The PDK used here is ASAP7 with modified .lib files: the timing, capacitance and power values were changed, while the .lef, .gds and wire RC files are unchanged. All results below are for the modified .lib, and differ from what the original PDK gives.

[config.mk]
export PLATFORM = asap7
export DESIGN_NAME = hazard_ctrl
export DESIGN_NICKNAME = d
export VERILOG_FILES = /design/src/rtl/hazard_pkg.sv /design/src/rtl/hazard_src_decode.sv /design/src/rtl/hazard_ctrl.sv
export SDC_FILE = /design/constraint.sdc
export NUM_CORES = 1
export LEC_CHECK = 0
export BUFFER_PORTS_ARGS = -buffer_cell BUFx2_ASAP7_75t_R
export CORE_UTILIZATION = 50
export CORNER = TC
export CTS_BUF_LIST = BUFx4_ASAP7_75t_R BUFx8_ASAP7_75t_R BUFx16f_ASAP7_75t_R
export DETAILED_ROUTE_END_ITERATION = 10
export PLACE_DENSITY = 0.85
export SETUP_SLACK_MARGIN = 50.0
export SYNTH_ARGS = -nofsm -noshare
export SYNTH_HDL_FRONTEND = slang
export SYNTH_HIERARCHICAL = 1
export SYNTH_MINIMUM_KEEP_SIZE = 0
export SYNTH_SLANG_ARGS = --single-unit
export TC_NLDM_LIB_FILES = /design/modified/asap7sc7p5t_AO_RVT_TT_nldm_211120.lib /design/modified/asap7sc7p5t_INVBUF_RVT_TT_nldm_220122.lib /design/modified/asap7sc7p5t_OA_RVT_TT_nldm_211120.lib /design/modified/asap7sc7p5t_SIMPLE_RVT_TT_nldm_211120.lib /design/modified/asap7sc7p5t_SEQ_RVT_TT_nldm_220123.lib
[constraint.sdc]
# times in ps, capacitances in fF
create_clock -name clk -period 950 [get_ports clk]
set_clock_uncertainty 5 [all_clocks]
set_input_delay 47.5 -clock clk [delete_from_list [all_inputs] [get_ports clk]]
set_output_delay 47.5 -clock clk [all_outputs]
set_load 5 [all_outputs]
[src/rtl/hazard_pkg.sv]
// Shared definitions for the pipeline hazard controller: opcodes, FSM encoding,
// and the table of which source fields each opcode reads.
package hazard_pkg;

  localparam logic [15:0] NOP_INSTR = 16'h0800;

  localparam logic [4:0] OP_HALT = 5'd0;
  localparam logic [4:0] OP_NOP  = NOP_INSTR[15:11];
  localparam logic [4:0] OP_ADD  = 5'd2;
  localparam logic [4:0] OP_SUB  = 5'd3;
  localparam logic [4:0] OP_AND  = 5'd4;
  localparam logic [4:0] OP_OR   = 5'd5;
  localparam logic [4:0] OP_ADDI = 5'd6;
  localparam logic [4:0] OP_LD   = 5'd7;
  localparam logic [4:0] OP_ST   = 5'd8;
  localparam logic [4:0] OP_BEQ  = 5'd9;
  localparam logic [4:0] OP_JR   = 5'd10;
  localparam logic [4:0] OP_J    = 5'd11;
  localparam logic [4:0] OP_LUI  = 5'd12;

  typedef enum logic [1:0] {
    RUN   = 2'd0,
    STALL = 2'd1,
    FLUSH = 2'd2
  } hz_state_e;

  typedef struct packed {
    logic rs;
    logic rt;
  } src_use_t;

  // Which of rs ([10:8]) / rt ([7:5]) an opcode actually reads.
  function automatic src_use_t src_use(input logic [4:0] opcode);
    src_use_t u;
    u = '{rs: 1'b0, rt: 1'b0};
    case (opcode)
      OP_ADD, OP_SUB, OP_AND, OP_OR, OP_ST, OP_BEQ: u = '{rs: 1'b1, rt: 1'b1};
      OP_ADDI, OP_LD, OP_JR:                        u.rs = 1'b1;
      OP_HALT, OP_NOP, OP_J, OP_LUI:                u = '{rs: 1'b0, rt: 1'b0};
      default:                                      u = '{rs: 1'b0, rt: 1'b0};
    endcase
    return u;
  endfunction

endpackage

[src/rtl/hazard_src_decode.sv]
// Source-operand decode of the instruction held in IF/ID: register fields and
// whether each field is really read.
module hazard_src_decode
  import hazard_pkg::*;
(
  input  logic [15:0] instr,
  output logic [2:0]  rs,
  output logic [2:0]  rt,
  output logic        reads_rs,
  output logic        reads_rt
);

  src_use_t use_q;
  logic     unused_low_bits;

  assign use_q    = src_use(instr[15:11]);
  assign rs       = instr[10:8];
  assign rt       = instr[7:5];
  assign reads_rs = use_q.rs;
  assign reads_rt = use_q.rt;

  // Destination/function bits never take part in hazard detection.
  assign unused_low_bits = ^instr[4:0];

endmodule

[src/rtl/hazard_ctrl.sv]
// Pipeline hazard controller: RAW stall detection against in-flight writers
// (no forwarding) and wrong-path flush sequencing after a taken branch/jump.
module hazard_ctrl
  import hazard_pkg::*;
#(
  parameter int FLUSH_CYCLES = 2,
  parameter bit CHECK_MEMWB  = 1'b0,
  parameter int CNT_W        = 16
) (
  input  logic             clk,
  input  logic             rst,
  input  logic [15:0]      IFID_instr,
  input  logic             IDEX_wr_en,
  input  logic [2:0]       IDEX_wr_reg,
  input  logic             EXMEM_wr_en,
  input  logic [2:0]       EXMEM_wr_reg,
  input  logic             MEMWB_wr_en,
  input  logic [2:0]       MEMWB_wr_reg,
  input  logic             EX_br_taken,
  input  logic             mem_stall,
  output logic             NOP_mech,
  output logic             NOP_Branch,
  output logic             PC_we,
  output logic             IDEX_bubble,
  output logic [CNT_W-1:0] stall_count,
  output logic [CNT_W-1:0] flush_count
);

  localparam logic [1:0]       FLUSH_CTR_INIT = 2'(FLUSH_CYCLES - 1);
  localparam logic [CNT_W-1:0] CNT_ONE        = CNT_W'(1);

  logic [2:0] rs, rt;
  logic       reads_rs, reads_rt;
  logic       rs_hit, rt_hit, raw;

  hz_state_e  state;
  logic [1:0] flush_ctr;
  logic       in_flush;

  hazard_src_decode u_src_decode (
    .instr    (IFID_instr),
    .rs       (rs),
    .rt       (rt),
    .reads_rs (reads_rs),
    .reads_rt (reads_rt)
  );

  // Register 0 is an ordinary register here, so no zero-register exemption.
  assign rs_hit = (IDEX_wr_en && IDEX_wr_reg == rs) ||
                  (EXMEM_wr_en && EXMEM_wr_reg == rs) ||
                  (CHECK_MEMWB && MEMWB_wr_en && MEMWB_wr_reg == rs);
  assign rt_hit = (IDEX_wr_en && IDEX_wr_reg == rt) ||
                  (EXMEM_wr_en && EXMEM_wr_reg == rt) ||
                  (CHECK_MEMWB && MEMWB_wr_en && MEMWB_wr_reg == rt);
  assign raw      = (reads_rs && rs_hit) || (reads_rt && rt_hit);
  assign in_flush = (state == FLUSH);

  // Outputs follow the current cycle's inputs so a stall releases the same
  // cycle the hazard clears.
  always_comb begin
    // NOTE: every output gets a default before the priority chain, so no path leaves one unassigned and no latch is inferred.
    NOP_mech    = 1'b0;
    NOP_Branch  = 1'b0;
    PC_we       = 1'b1;
    IDEX_bubble = 1'b0;
    if (!rst) begin
      if (mem_stall) begin
        NOP_mech = 1'b1;
        PC_we    = 1'b0;
      end else if (EX_br_taken) begin
        NOP_Branch  = 1'b1;
        IDEX_bubble = 1'b1;
      end else if (in_flush) begin
        NOP_Branch = 1'b1;
      end else if (raw) begin
        NOP_mech    = 1'b1;
        PC_we       = 1'b0;
        IDEX_bubble = 1'b1;
      end
    end
  end

  always_ff @(posedge clk) begin
    // NOTE: state uses non-blocking assignments so every branch reads pre-edge values regardless of statement order.
    if (rst) begin
      state       <= RUN;
      flush_ctr   <= 2'd0;
      stall_count <= '0;
      flush_count <= '0;
    end else if (!mem_stall) begin
      if (EX_br_taken) begin
        flush_ctr   <= FLUSH_CTR_INIT;
        state       <= (FLUSH_CYCLES > 1) ? FLUSH : RUN;
        flush_count <= (&flush_count) ? flush_count : flush_count + CNT_ONE;
      end else if (in_flush) begin
        flush_ctr <= flush_ctr - 2'd1;
        if (flush_ctr == 2'd1) state <= RUN;
      end else if (raw) begin
        state       <= STALL;
        stall_count <= (&stall_count) ? stall_count : stall_count + CNT_ONE;
      end else begin
        state <= RUN;
      end
    end
  end

endmodule
[asap7_excerpts/config.mk]
# Excerpt of asap7/config.mk
# A value set with ?= is a default, which the design's own settings replace.
export DONT_USE_CELLS          = *x1p*_ASAP7* *xp*_ASAP7*
export DONT_USE_CELLS          += SDF* ICG*
export MIN_ROUTING_LAYER       ?= M2
export MIN_CLK_ROUTING_LAYER   ?= M4
export MAX_ROUTING_LAYER       ?= M7
[asap7_excerpts/tech.lef]
# Excerpt of asap7/lef/asap7_tech_1x_201209.lef
LAYER M1
  TYPE ROUTING ;
  DIRECTION VERTICAL ;
  PITCH 0.036 ;
  WIDTH 0.018 ;
END M1
LAYER M2
  TYPE ROUTING ;
  DIRECTION HORIZONTAL ;
  WIDTH 0.018 ;
  PITCH 0.045 0.036 ;
END M2
LAYER M3
  TYPE ROUTING ;
  DIRECTION VERTICAL ;
  PITCH 0.036 ;
  WIDTH 0.018 ;
END M3
LAYER M4
  TYPE ROUTING ;
  DIRECTION HORIZONTAL ;
  PITCH 0.048 ;
  WIDTH 0.024 ;
END M4
LAYER M5
  TYPE ROUTING ;
  DIRECTION VERTICAL ;
  PITCH 0.048 ;
  WIDTH 0.024 ;
END M5
LAYER M6
  TYPE ROUTING ;
  DIRECTION HORIZONTAL ;
  PITCH 0.064 ;
  WIDTH 0.032 ;
END M6
LAYER M7
  TYPE ROUTING ;
  DIRECTION VERTICAL ;
  PITCH 0.064 ;
  WIDTH 0.032 ;
  TYPE ROUTING ;
  DIRECTION VERTICAL ;
END M7
# Excerpt of asap7/lef/asap7sc7p5t_28_R_1x_220121a.lef
SITE asap7sc7p5t
  CLASS CORE ;
  SIZE 0.054 BY 0.270 ;
END asap7sc7p5t
[asap7_excerpts/setRC.tcl]
# Excerpt of asap7/setRC.tcl
# Resistance in kohm and capacitance in fF, per um of wire. Final timing uses extracted values instead.
set_layer_rc -layer M2 -resistance 4.62311E-02 -capacitance 1.84542E-01
set_layer_rc -layer M3 -resistance 3.63251E-02 -capacitance 1.53955E-01
set_layer_rc -layer M4 -resistance 2.03083E-02 -capacitance 1.89434E-01
set_layer_rc -layer M5 -resistance 1.93005E-02 -capacitance 1.71593E-01
set_layer_rc -layer M6 -resistance 1.18619E-02 -capacitance 1.76146E-01
set_layer_rc -layer M7 -resistance 1.25311E-02 -capacitance 1.47030E-01
set_wire_rc -signal -resistance 3.23151E-02 -capacitance 1.73323E-01
set_wire_rc -clock -resistance 5.13971E-02 -capacitance 1.44549E-01
[asap7_excerpts/modified/cells.lib]
/* modified .lib (not the original values) */
/* Excerpt of the modified library that the flow read. Cells: for some kinds of gate, the type with
   the most total area after synthesis. Some cells of the worst setup path after synthesis are
   included. Some of that path's arcs have their delay table, with only the index points near the
   path's slews and loads. Of an arc's conditions, only those that set its delay on the path are
   kept. The other tables are samples, cut to their first index points. All files have the units and
   conditions of the first. Everything else is left out. */
/* /design/modified/asap7sc7p5t_AO_RVT_TT_nldm_211120.lib (modified) */
library (asap7sc7p5t_AO_RVT_TT_nldm_211120) {
  delay_model : table_lookup;
  capacitive_load_unit (1,ff);
  leakage_power_unit : "1pW";
  time_unit : "1ps";
  voltage_unit : "1V";
  input_threshold_pct_fall : 50;
  input_threshold_pct_rise : 50;
  nom_voltage : 0.7;
  output_threshold_pct_fall : 50;
  output_threshold_pct_rise : 50;
  slew_lower_threshold_pct_fall : 10;
  slew_lower_threshold_pct_rise : 10;
  slew_upper_threshold_pct_fall : 90;
  slew_upper_threshold_pct_rise : 90;
  lu_table_template (delay_template_7x7_x1) {
    variable_1 : input_net_transition;
    variable_2 : total_output_net_capacitance;
  }
  cell (AO21x1_ASAP7_75t_R) {
    area : 0.08748;
    leakage_power () {
      value : 82.5064;
    }
    pin (Y) {
      direction : output;
      function : "(A1 * A2) + (B)";
      timing () {
        related_pin : "A2";
        timing_sense : positive_unate;
        timing_type : combinational;
        cell_fall (delay_template_7x7_x1) {
          index_1 ("80, 160, 320");
          index_2 ("0.72, 1.44");
          values ( \
            "53.7559, 58.7235", \
            "68.2456, 73.5759", \
            "88.4628, 94.5424" \
          );
        }
      }
    }
    pin (A1) {
      direction : input;
      capacitance : 0.400338;
      rise_capacitance : 0.400338;
      fall_capacitance : 0.394185;
    }
    pin (A2) {
      direction : input;
      capacitance : 0.410414;
      rise_capacitance : 0.410414;
      fall_capacitance : 0.410119;
    }
    pin (B) {
      direction : input;
      capacitance : 0.410931;
      rise_capacitance : 0.406447;
      fall_capacitance : 0.410931;
    }
  }
}
/* /design/modified/asap7sc7p5t_INVBUF_RVT_TT_nldm_220122.lib (modified) */
library (asap7sc7p5t_INVBUF_RVT_TT_nldm_211120) {
  lu_table_template (delay_template_7x7_x1) {
    variable_1 : input_net_transition;
    variable_2 : total_output_net_capacitance;
  }
  cell (BUFx2_ASAP7_75t_R) {
    area : 0.0729;
    leakage_power () {
      value : 66.8487;
    }
    pin (Y) {
      direction : output;
      function : "A";
    }
    pin (A) {
      direction : input;
      capacitance : 0.42208;
      rise_capacitance : 0.42208;
      fall_capacitance : 0.422042;
    }
  }
  cell (BUFx6f_ASAP7_75t_R) {
    area : 0.1458;
    pin (Y) {
      direction : output;
      function : "A";
      timing () {
        related_pin : "A";
        timing_sense : positive_unate;
        timing_type : combinational;
        cell_fall (delay_template_7x7_x1) {
          index_1 ("5, 10, 20, 40");
          index_2 ("2.88, 5.76, 11.52");
          values ( \
            "15.3801, 17.5612, 21.2082", \
            "17.1552, 19.3381, 22.9925", \
            "20.6226, 22.7745, 26.4293", \
            "26.4555, 28.7142, 32.496" \
          );
        }
      }
    }
    pin (A) {
      direction : input;
      capacitance : 0.950267;
      rise_capacitance : 0.949335;
      fall_capacitance : 0.950267;
    }
  }
  cell (INVx1_ASAP7_75t_R) {
    area : 0.04374;
    leakage_power () {
      value : 26.091;
    }
    pin (Y) {
      direction : output;
      function : "!A";
      timing () {
        related_pin : "A";
        timing_sense : negative_unate;
        timing_type : combinational;
        cell_rise (delay_template_7x7_x1) {
          index_1 ("5, 10");
          index_2 ("0.72, 1.44");
          values ( \
            "12.571, 17.9111", \
            "15.8328, 21.1409" \
          );
        }
      }
    }
    pin (A) {
      direction : input;
      capacitance : 0.446348;
      rise_capacitance : 0.446348;
      fall_capacitance : 0.446146;
    }
  }
}
/* /design/modified/asap7sc7p5t_OA_RVT_TT_nldm_211120.lib (modified) */
library (asap7sc7p5t_OA_RVT_TT_nldm_211120) {
  lu_table_template (delay_template_7x7_x1) {
    variable_1 : input_net_transition;
    variable_2 : total_output_net_capacitance;
  }
  cell (OA211x2_ASAP7_75t_R) {
    area : 0.11664;
    pin (Y) {
      direction : output;
      function : "(A1 * B * C) + (A2 * B * C)";
      timing () {
        related_pin : "B";
        timing_sense : positive_unate;
        timing_type : combinational;
        when : "(A1 * A2 * C)";
        cell_fall (delay_template_7x7_x1) {
          index_1 ("5, 10, 20");
          index_2 ("1.44, 2.88");
          values ( \
            "35.7918, 39.8811", \
            "37.5721, 41.6957", \
            "40.9385, 45.0422" \
          );
        }
      }
    }
    pin (A1) {
      direction : input;
      capacitance : 0.366069;
      rise_capacitance : 0.362342;
      fall_capacitance : 0.366069;
    }
    pin (A2) {
      direction : input;
      capacitance : 0.387681;
      rise_capacitance : 0.387488;
      fall_capacitance : 0.387681;
    }
    pin (B) {
      direction : input;
      capacitance : 0.295359;
      rise_capacitance : 0.295359;
      fall_capacitance : 0.290662;
    }
    pin (C) {
      direction : input;
      capacitance : 0.303341;
      rise_capacitance : 0.303341;
      fall_capacitance : 0.296892;
    }
  }
  cell (OAI21x1_ASAP7_75t_R) {
    area : 0.11664;
    leakage_power () {
      value : 84.051;
    }
    pin (Y) {
      direction : output;
      function : "(!A1 * !A2) + (!B)";
    }
    pin (A1) {
      direction : input;
      capacitance : 0.8343;
      rise_capacitance : 0.8343;
      fall_capacitance : 0.822788;
    }
    pin (A2) {
      direction : input;
      capacitance : 0.714373;
      rise_capacitance : 0.714373;
      fall_capacitance : 0.714317;
    }
    pin (B) {
      direction : input;
      capacitance : 0.938018;
      rise_capacitance : 0.936413;
      fall_capacitance : 0.938018;
    }
  }
}
/* /design/modified/asap7sc7p5t_SIMPLE_RVT_TT_nldm_211120.lib (modified) */
library (asap7sc7p5t_SIMPLE_RVT_TT_nldm_211120) {
  lu_table_template (delay_template_7x7_x1) {
    variable_1 : input_net_transition;
    variable_2 : total_output_net_capacitance;
  }
  power_lut_template (power_template_7x7_x1) {
    variable_1 : input_transition_time;
    variable_2 : total_output_net_capacitance;
  }
  cell (AND3x1_ASAP7_75t_R) {
    area : 0.08748;
    leakage_power () {
      value : 49.3724;
    }
    pin (Y) {
      direction : output;
      function : "(A * B * C)";
    }
    pin (A) {
      direction : input;
      capacitance : 0.619243;
      rise_capacitance : 0.618557;
      fall_capacitance : 0.619243;
    }
    pin (B) {
      direction : input;
      capacitance : 0.580666;
      rise_capacitance : 0.580666;
      fall_capacitance : 0.568156;
    }
    pin (C) {
      direction : input;
      capacitance : 0.579904;
      rise_capacitance : 0.579904;
      fall_capacitance : 0.566241;
    }
  }
  cell (AND4x2_ASAP7_75t_R) {
    area : 0.11664;
    pin (Y) {
      direction : output;
      function : "(A * B * C * D)";
      timing () {
        related_pin : "C";
        timing_sense : positive_unate;
        timing_type : combinational;
        cell_rise (delay_template_7x7_x1) {
          index_1 ("20, 40, 80");
          index_2 ("1.44, 2.88");
          values ( \
            "38.6711, 43.4568", \
            "42.224, 47.0003", \
            "48.1031, 53.0205" \
          );
        }
      }
    }
    pin (A) {
      direction : input;
      capacitance : 0.623807;
      rise_capacitance : 0.622791;
      fall_capacitance : 0.623807;
    }
    pin (B) {
      direction : input;
      capacitance : 0.578713;
      rise_capacitance : 0.578713;
      fall_capacitance : 0.567233;
    }
    pin (C) {
      direction : input;
      capacitance : 0.576117;
      rise_capacitance : 0.576117;
      fall_capacitance : 0.563256;
    }
    pin (D) {
      direction : input;
      capacitance : 0.594107;
      rise_capacitance : 0.594107;
      fall_capacitance : 0.580784;
    }
  }
  cell (NAND2x1_ASAP7_75t_R) {
    area : 0.08748;
    leakage_power () {
      value : 51.0919;
    }
    pin (Y) {
      direction : output;
      function : "(!A) + (!B)";
      timing () {
        related_pin : "A";
        timing_sense : negative_unate;
        timing_type : combinational;
        cell_rise (delay_template_7x7_x1) {
          index_1 ("5, 10");
          index_2 ("0.72, 1.44");
          values ( \
            "15.5657, 20.0119", \
            "18.1387, 22.731" \
          );
        }
      }
    }
    pin (A) {
      direction : input;
      capacitance : 0.980281;
      rise_capacitance : 0.980281;
      fall_capacitance : 0.944431;
    }
    pin (B) {
      direction : input;
      capacitance : 0.980428;
      rise_capacitance : 0.978955;
      fall_capacitance : 0.980428;
    }
  }
  cell (NOR2x1_ASAP7_75t_R) {
    area : 0.08748;
    leakage_power () {
      value : 37.7489;
    }
    pin (Y) {
      direction : output;
      function : "(!A * !B)";
    }
    pin (A) {
      direction : input;
      capacitance : 0.831129;
      rise_capacitance : 0.799907;
      fall_capacitance : 0.831129;
    }
    pin (B) {
      direction : input;
      capacitance : 0.844259;
      rise_capacitance : 0.844259;
      fall_capacitance : 0.842209;
    }
  }
  cell (NOR3x2_ASAP7_75t_R) {
    area : 0.2916;
    pin (Y) {
      direction : output;
      function : "(!A * !B * !C)";
      timing () {
        related_pin : "B";
        timing_sense : negative_unate;
        timing_type : combinational;
        cell_rise (delay_template_7x7_x1) {
          index_1 ("10, 20");
          index_2 ("2.88, 5.76");
          values ( \
            "26.8629, 36.5833", \
            "31.3055, 41.0911" \
          );
        }
      }
    }
    pin (A) {
      direction : input;
      capacitance : 2.21017;
      rise_capacitance : 2.21017;
      fall_capacitance : 2.20366;
    }
    pin (B) {
      direction : input;
      capacitance : 2.16144;
      rise_capacitance : 2.07684;
      fall_capacitance : 2.16144;
    }
    pin (C) {
      direction : input;
      capacitance : 1.99389;
      rise_capacitance : 1.90003;
      fall_capacitance : 1.99389;
    }
  }
  cell (OR3x1_ASAP7_75t_R) {
    area : 0.08748;
    leakage_power () {
      value : 43.4661;
    }
    pin (Y) {
      direction : output;
      function : "(A) + (B) + (C)";
      internal_power () {
        related_pin : "C";
        rise_power (power_template_7x7_x1) {
          index_1 ("5, 10, 20");
          index_2 ("0.72, 1.44");
          values ( \
            "0.0879045, 0.0915824", \
            "0.0846635, 0.088273", \
            "0.08129, 0.0841124" \
          );
        }
      }
    }
    pin (A) {
      direction : input;
      capacitance : 0.467292;
      rise_capacitance : 0.467292;
      fall_capacitance : 0.465635;
    }
    pin (B) {
      direction : input;
      capacitance : 0.436919;
      rise_capacitance : 0.427977;
      fall_capacitance : 0.436919;
    }
    pin (C) {
      direction : input;
      capacitance : 0.437145;
      rise_capacitance : 0.427369;
      fall_capacitance : 0.437145;
    }
  }
  cell (OR5x1_ASAP7_75t_R) {
    area : 0.11664;
    pin (Y) {
      direction : output;
      function : "(A) + (B) + (C) + (D) + (E)";
      timing () {
        related_pin : "D";
        timing_sense : positive_unate;
        timing_type : combinational;
        cell_fall (delay_template_7x7_x1) {
          index_1 ("40, 80, 160");
          index_2 ("0.72, 1.44");
          values ( \
            "76.5802, 83.3433", \
            "84.7132, 91.6517", \
            "96.3202, 103.541" \
          );
        }
      }
    }
    pin (A) {
      direction : input;
      capacitance : 0.408162;
      rise_capacitance : 0.408162;
      fall_capacitance : 0.407085;
    }
    pin (B) {
      direction : input;
      capacitance : 0.371037;
      rise_capacitance : 0.361943;
      fall_capacitance : 0.371037;
    }
    pin (C) {
      direction : input;
      capacitance : 0.369725;
      rise_capacitance : 0.36037;
      fall_capacitance : 0.369725;
    }
    pin (D) {
      direction : input;
      capacitance : 0.370222;
      rise_capacitance : 0.361062;
      fall_capacitance : 0.370222;
    }
    pin (E) {
      direction : input;
      capacitance : 0.399696;
      rise_capacitance : 0.389872;
      fall_capacitance : 0.399696;
    }
  }
  cell (XNOR2x2_ASAP7_75t_R) {
    area : 0.16038;
    leakage_power () {
      value : 153.749;
    }
    pin (Y) {
      direction : output;
      function : "(A * B) + (!A * !B)";
      timing () {
        related_pin : "A";
        timing_sense : positive_unate;
        timing_type : combinational;
        when : "B";
        cell_rise (delay_template_7x7_x1) {
          index_1 ("5, 10, 20");
          index_2 ("1.44, 2.88, 5.76");
          values ( \
            "29.2708, 34.2107, 42.6939", \
            "30.8141, 35.7533, 44.2383", \
            "33.8191, 38.7419, 47.1954" \
          );
        }
      }
      internal_power () {
        related_pin : "B";
        when : "!A";
        rise_power (power_template_7x7_x1) {
          index_1 ("5, 10");
          index_2 ("1.44, 2.88, 5.76");
          values ( \
            "0.318299, 0.323394, 0.3284", \
            "0.315726, 0.320609, 0.325432" \
          );
        }
      }
    }
    pin (A) {
      direction : input;
      capacitance : 0.719765;
      rise_capacitance : 0.716611;
      fall_capacitance : 0.719765;
    }
    pin (B) {
      direction : input;
      capacitance : 0.695858;
      rise_capacitance : 0.695858;
      fall_capacitance : 0.61847;
    }
  }
}
/* /design/modified/asap7sc7p5t_SEQ_RVT_TT_nldm_220123.lib (modified) */
library (asap7sc7p5t_SEQ_RVT_TT_nldm_220123) {
  lu_table_template (delay_template_7x7) {
    variable_1 : input_net_transition;
    variable_2 : total_output_net_capacitance;
  }
  power_lut_template (passive_power_template_7x1) {
    variable_1 : input_transition_time;
  }
  cell (DFFHQNx1_ASAP7_75t_R) {
    area : 0.2916;
    leakage_power () {
      value : 128.653;
    }
    pin (QN) {
      direction : output;
      function : "IQN";
      timing () {
        related_pin : "CLK";
        timing_sense : non_unate;
        timing_type : rising_edge;
        cell_fall (delay_template_7x7) {
          index_1 ("5, 10");
          index_2 ("1.44, 2.88, 5.76");
          values ( \
            "61.2612, 71.3233, 86.3592", \
            "63.3635, 73.4266, 88.4629" \
          );
        }
      }
    }
    pin (CLK) {
      direction : input;
      capacitance : 0.441504;
      rise_capacitance : 0.441254;
      fall_capacitance : 0.441504;
      internal_power () {
        when : "(!D * !QN)";
        fall_power (passive_power_template_7x1) {
          index_1 ("5, 10, 20");
          values ( \
            "0.510715, 0.50766, 0.50241" \
          );
        }
      }
    }
    pin (D) {
      direction : input;
      capacitance : 0.519704;
      rise_capacitance : 0.519704;
      fall_capacitance : 0.516807;
    }
    ff (IQN,IQNN) {
      clocked_on : "CLK";
      next_state : "!D";
    }
  }
}
The following results are with the modified .lib, not the original.
Use of the excerpt's cells after synthesis
{"lib_cell": "DFFHQNx1", "n": 36, "area_um2": 10.498}
{"lib_cell": "XNOR2x2", "n": 15, "area_um2": 2.406}
{"lib_cell": "OR3x1", "n": 21, "area_um2": 1.837}
{"lib_cell": "INVx1", "n": 39, "area_um2": 1.706}
{"lib_cell": "OAI21x1", "n": 12, "area_um2": 1.400}
{"lib_cell": "BUFx2", "n": 19, "area_um2": 1.385}
{"lib_cell": "AND3x1", "n": 14, "area_um2": 1.225}
{"lib_cell": "AO21x1", "n": 13, "area_um2": 1.137}
{"lib_cell": "OA211x2", "n": 9, "area_um2": 1.050}
{"lib_cell": "NAND2x1", "n": 11, "area_um2": 0.962}
{"lib_cell": "NOR2x1", "n": 11, "area_um2": 0.962}
{"lib_cell": "BUFx6f", "n": 4, "area_um2": 0.583}
{"lib_cell": "OR5x1", "n": 5, "area_um2": 0.583}
{"lib_cell": "NOR3x2", "n": 1, "area_um2": 0.292}
{"lib_cell": "AND4x2", "n": 1, "area_um2": 0.117}
{"lib_cell": "types not in the excerpt (18)", "n": 54, "area_um2": 6.022}
{"lib_cell": "all cells", "n": 265, "area_um2": 32.163}

Slew, load and delay along the worst setup path after synthesis
No wires, ideal clock.
{"block": "synth_launch", "path_kind": "reg2reg", "launch_clk_at_ps": 0.0}
{"lib_cell": "DFFHQNx1", "arc": "CLK to QN", "edges": "rise to fall", "input_transition_ps": 0.0, "load_fF": 2.62, "cell_delay_ps": 67.4}
{"lib_cell": "OR5x1", "arc": "D to Y", "edges": "fall to fall", "input_transition_ps": 40.1, "load_fF": 0.95, "cell_delay_ps": 78.8}
{"lib_cell": "BUFx6f", "arc": "A to Y", "edges": "fall to fall", "input_transition_ps": 26.9, "load_fF": 5.14, "cell_delay_ps": 24.3}
{"lib_cell": "NOR3x2", "arc": "B to Y", "edges": "fall to rise", "input_transition_ps": 10.7, "load_fF": 4.35, "cell_delay_ps": 32.1}
{"lib_cell": "AND4x2", "arc": "C to Y", "edges": "rise to rise", "input_transition_ps": 47.2, "load_fF": 2.18, "cell_delay_ps": 45.7}
{"lib_cell": "AOI211x1", "arc": "C to Y", "edges": "rise to fall", "input_transition_ps": 21.3, "load_fF": 6.63, "cell_delay_ps": 50.3}
{"lib_cell": "AO21x1", "arc": "A2 to Y", "edges": "fall to fall", "input_transition_ps": 141.7, "load_fF": 0.29, "cell_delay_ps": 61.8}
{"lib_cell": "OA211x2", "arc": "B to Y", "edges": "fall to fall", "input_transition_ps": 16.7, "load_fF": 0.95, "cell_delay_ps": 38.4}
{"lib_cell": "BUFx6f", "arc": "A to Y", "edges": "fall to fall", "input_transition_ps": 14.6, "load_fF": 0.52, "cell_delay_ps": 17.0}
{"block": "synth_capture", "arrival_ps": 415.9, "required_time_ps": 939.2, "path_slack_ps": 523.3}

The following results are with the modified .lib, not the original.
==> reports/qor.csv <==
stage;metric;value;unit
synthesis;Simple-Gate Fraction of Synth Area;27.8;%
setup_path;Startpoint Class;flop;
detailed_routing;Via Count;2313;
timing;RSZ-0062 raised after global routing;no;
timing;Rel. slew slack;43.2;%
timing;Hold Vio Cnt, Final;0;
setup_path;WP data arrival;520;ps
detailed_routing;WL final;551;um
min_path;Worst Hold Class;in -> reg;
setup_path;reg2reg path depth;6;
cts;Hold-fix buffers, CTS;0;
cts;CTS sink cnt;36;
global_routing;first-pass GRT wire length;950;um
cts;CTS Buf Count;5;
finish;ratio of cells with drive above 1 in the final layout;39.1;%
global_routing;vias in the first global route;2281;
detailed_routing;DRT antenna net count;0;
synthesis;XOR/XNOR Fraction of Synth Area;7.98;%
cts;CTS tree;done;
timing;setup tns final;0;ps
detailed_routing;routed wire length per instance;1.51;um
timing;Final period util;50.3;%
floorplan;Die H;10.0;um
placed_design;IO Port Bufs;58;
cts;CTS H-tree lvls;2;
setup_path;FF-to-FF Start;stall_count[3];
cts;Resized cells post-CTS;0;
cts;Reg clk slew, reported paths;20;ps
detailed_routing;number of DRC markers in iteration 0;54;
detailed_routing;routed wl M4;65;um
setup_path;crit-path max FO;10;
detailed_routing;DRT M2 WL;203;um
floorplan;Core ar.;62.6;um2
placed_design;Routability Congestion;0.526;
timing;slew at the pin with the worst max-slew slack;182;ps
finish;Layout Area Growth over Synthesis;14.2;%
placed_design;dpl hpwl;452;um
timing;maximum operating frequency;2090;MHz
setup_path;WS Path Type;reg -> reg;
floorplan;# rows;29;
setup_path;CP endpoint kind;flop;
min_path;hold path startpoint;rst;
power;leak pwr;17.9;nW
floorplan;io pins;68;
outcome;status;complete, no violations;
min_path;worst hold path depth;2;
floorplan;total die area;100;um2
floorplan;die span in x;10.0;um
detailed_routing;Pre-antenna DRT Iters;3;
setup_path;Req. time, crit path;992;ps
setup_path;RR Endpoint;stall_count[6];
synthesis;Post-Syn Area;32.2;um2
setup_path;r2r setup slk;472;ps
synthesis;Synth Area per Inst;0.121;um2
cts;CTS Root Buffer Type;BUFx4;
synthesis;largest family of logic cells by synthesized area;simple AND/OR/NAND/NOR gates;
synthesis;area share of fa/ha/maj cells after synthesis;0;%
timing;Final setup viols;0;
floorplan;Initial Utilization;51.4;%
synthesis;compound-cell area share of the yosys netlist;19.5;%
timing;fin crit period;478;ps
timing;Slew Viols, Final;0;
detailed_routing;M3 WL post-DR;263;um
cts;Setup Fix Bufs, Post-CTS;0;
cts;CTS max path bufs;2;
flow_run;max_cap viols;0;
synthesis;Mapped Nets;297;
power;VDD IR max;0.621;mV
cts;Clock Latency Late Sink;51;ps
detailed_routing;number of vias per cell;6.34;
finish;ANT cells;0;
finish;fin nets;339;
global_routing;largest net degree at the start of global routing;22;
power;PwrDens;2010;nW/um2
synthesis;post-synthesis cell count;265;
global_routing;gr ovfl total;0;
synthesis;#FFs+latches synth;36;
synthesis;Yosys Warn Count;33;
global_routing;GRT Util Overall;7.14;%
finish;Layout Utilization;58.7;%
min_path;Endpoint, Worst Hold;state[1];
synthesis;register area share after synthesis;32.6;%
synthesis;Netlist cell types;33;
detailed_routing;# DRC;0;
-- registers in the layout (all words and copies together), names as in the netlist --
register,cells
stall_count,16
flush_count,16
state,2
flush_ctr,2
-- synth_stat cells (all sizes together) --
cell type	count	area, um2
INV	41	1.82
BUF	24	2.06
NOR3	2	0.452
AO31	1	0.233
OR5	5	0.583
AND2	4	0.350
OR2	10	0.875
AOI221	1	0.204
XNOR2	15	2.41
NOR2	11	0.962
OR3	22	1.94
AND5	1	0.117
DFFHQN	36	10.5
XOR2	1	0.160
AOI211	2	0.350
NAND2	12	1.11
AND4	6	0.627
OA21	6	0.612
AO211	1	0.233
AND3	15	1.33
OR4	6	0.612
AO21	13	1.14
OA211	9	1.05
AOI21	9	1.05
OAI21	12	1.40
-- worst max-delay path: stages, from the launching register on --
cell      delay (ps)
DFFHQNx1          78
OR5x1            112
NOR3x2            56
AND4x2            52
AOI211x1          60
AO21x1            70
OA211x2           39
-- stage by stage --
stage | cells | instance area (um2) | setup WS, ps | hold slack, ps | total power (W)
finish | 365 | 36.7 | 472 | 25.5 | 0.0000740
global route | 365 | 36.7 | 451 | 29.0 | 0.0000760
CTS | 365 | 36.7 | 474 | 25.6 | 0.0000744
detailed placement | 358 | 36.1 | 471 | 66.4 | 0.0000522
global placement | 358 | 36.1 | 473 | 65.5 | 0.0000521
floorplan | 265 | 32.2 | 523 | 63.4 | 0.0000500
-- worst max-delay path by stage --
stage | startpoint | endpoint | slack, ps
after global routing | stall_count[3] | stall_count[13] | 451
final | stall_count[3] | stall_count[6] | 472
after CTS | stall_count[3] | stall_count[6] | 474
after detailed placement | stall_count[3] | stall_count[11] | 471
after floorplan | stall_count[3] | stall_count[2] | 523
after global placement | stall_count[3] | stall_count[11] | 473
-- cell type report --
cell class / instances / area [um2]
Sequential cell: 36 / 10.5
Tap cell: 58 / 1.69
Fill cell: 343 / 25.8
Clock inverter: 2 / 0.117
Clock buffer: 5 / 0.510
Timing Repair Buffer: 59 / 4.32
Multi-Input combinational cell: 164 / 17.8
Inverter: 41 / 1.82
-- where the power goes --
part | internal (W) | switching, W | total (W)
logic | 0.00000477 | 0.00000507 | 0.00000986
clock network | 0.0000101 | 0.0000132 | 0.0000234
registers | 0.0000403 | 0.000000440 | 0.0000407
total | 0.0000552 | 0.0000187 | 0.0000740
-- per-layer routing --
layer,global-route usage (%),part of all wire (%)
M2,14.3,37
M3,14.4,48
M4,3.84,12
M5,2.34,3.4
M6,0,0
M7,0,0
-- logic make-up (layout without fill, tap and decap cells) --
| kind of cell | after synthesis | after routing |
|---|---|---|
| flops | 36 | 36 |
| simple gates | 94 | 94 |
| compound gates | 54 | 54 |
| xor+xnor | 16 | 16 |
| buf+inv | 65 | 107 |
-- cells in the final DEF (no fill, tap or decap), types with 2 or more instances in the layout --
cell type,instances
AND2x2,4
XNOR2x2,15
BUFx2,58
INVx2,4
OAI21x1,12
AOI211x1,2
OR4x1,6
NAND2x1,11
INVx1,39
OR3x1,21
OR5x1,5
AO21x1,13
AND3x1,14
OR2x2,10
OA211x2,9
OA21x2,6
AOI21x1,9
DFFHQNx1,36
AND4x1,5
BUFx4,5
NOR2x1,11
(Power assumes the default switching activity.)
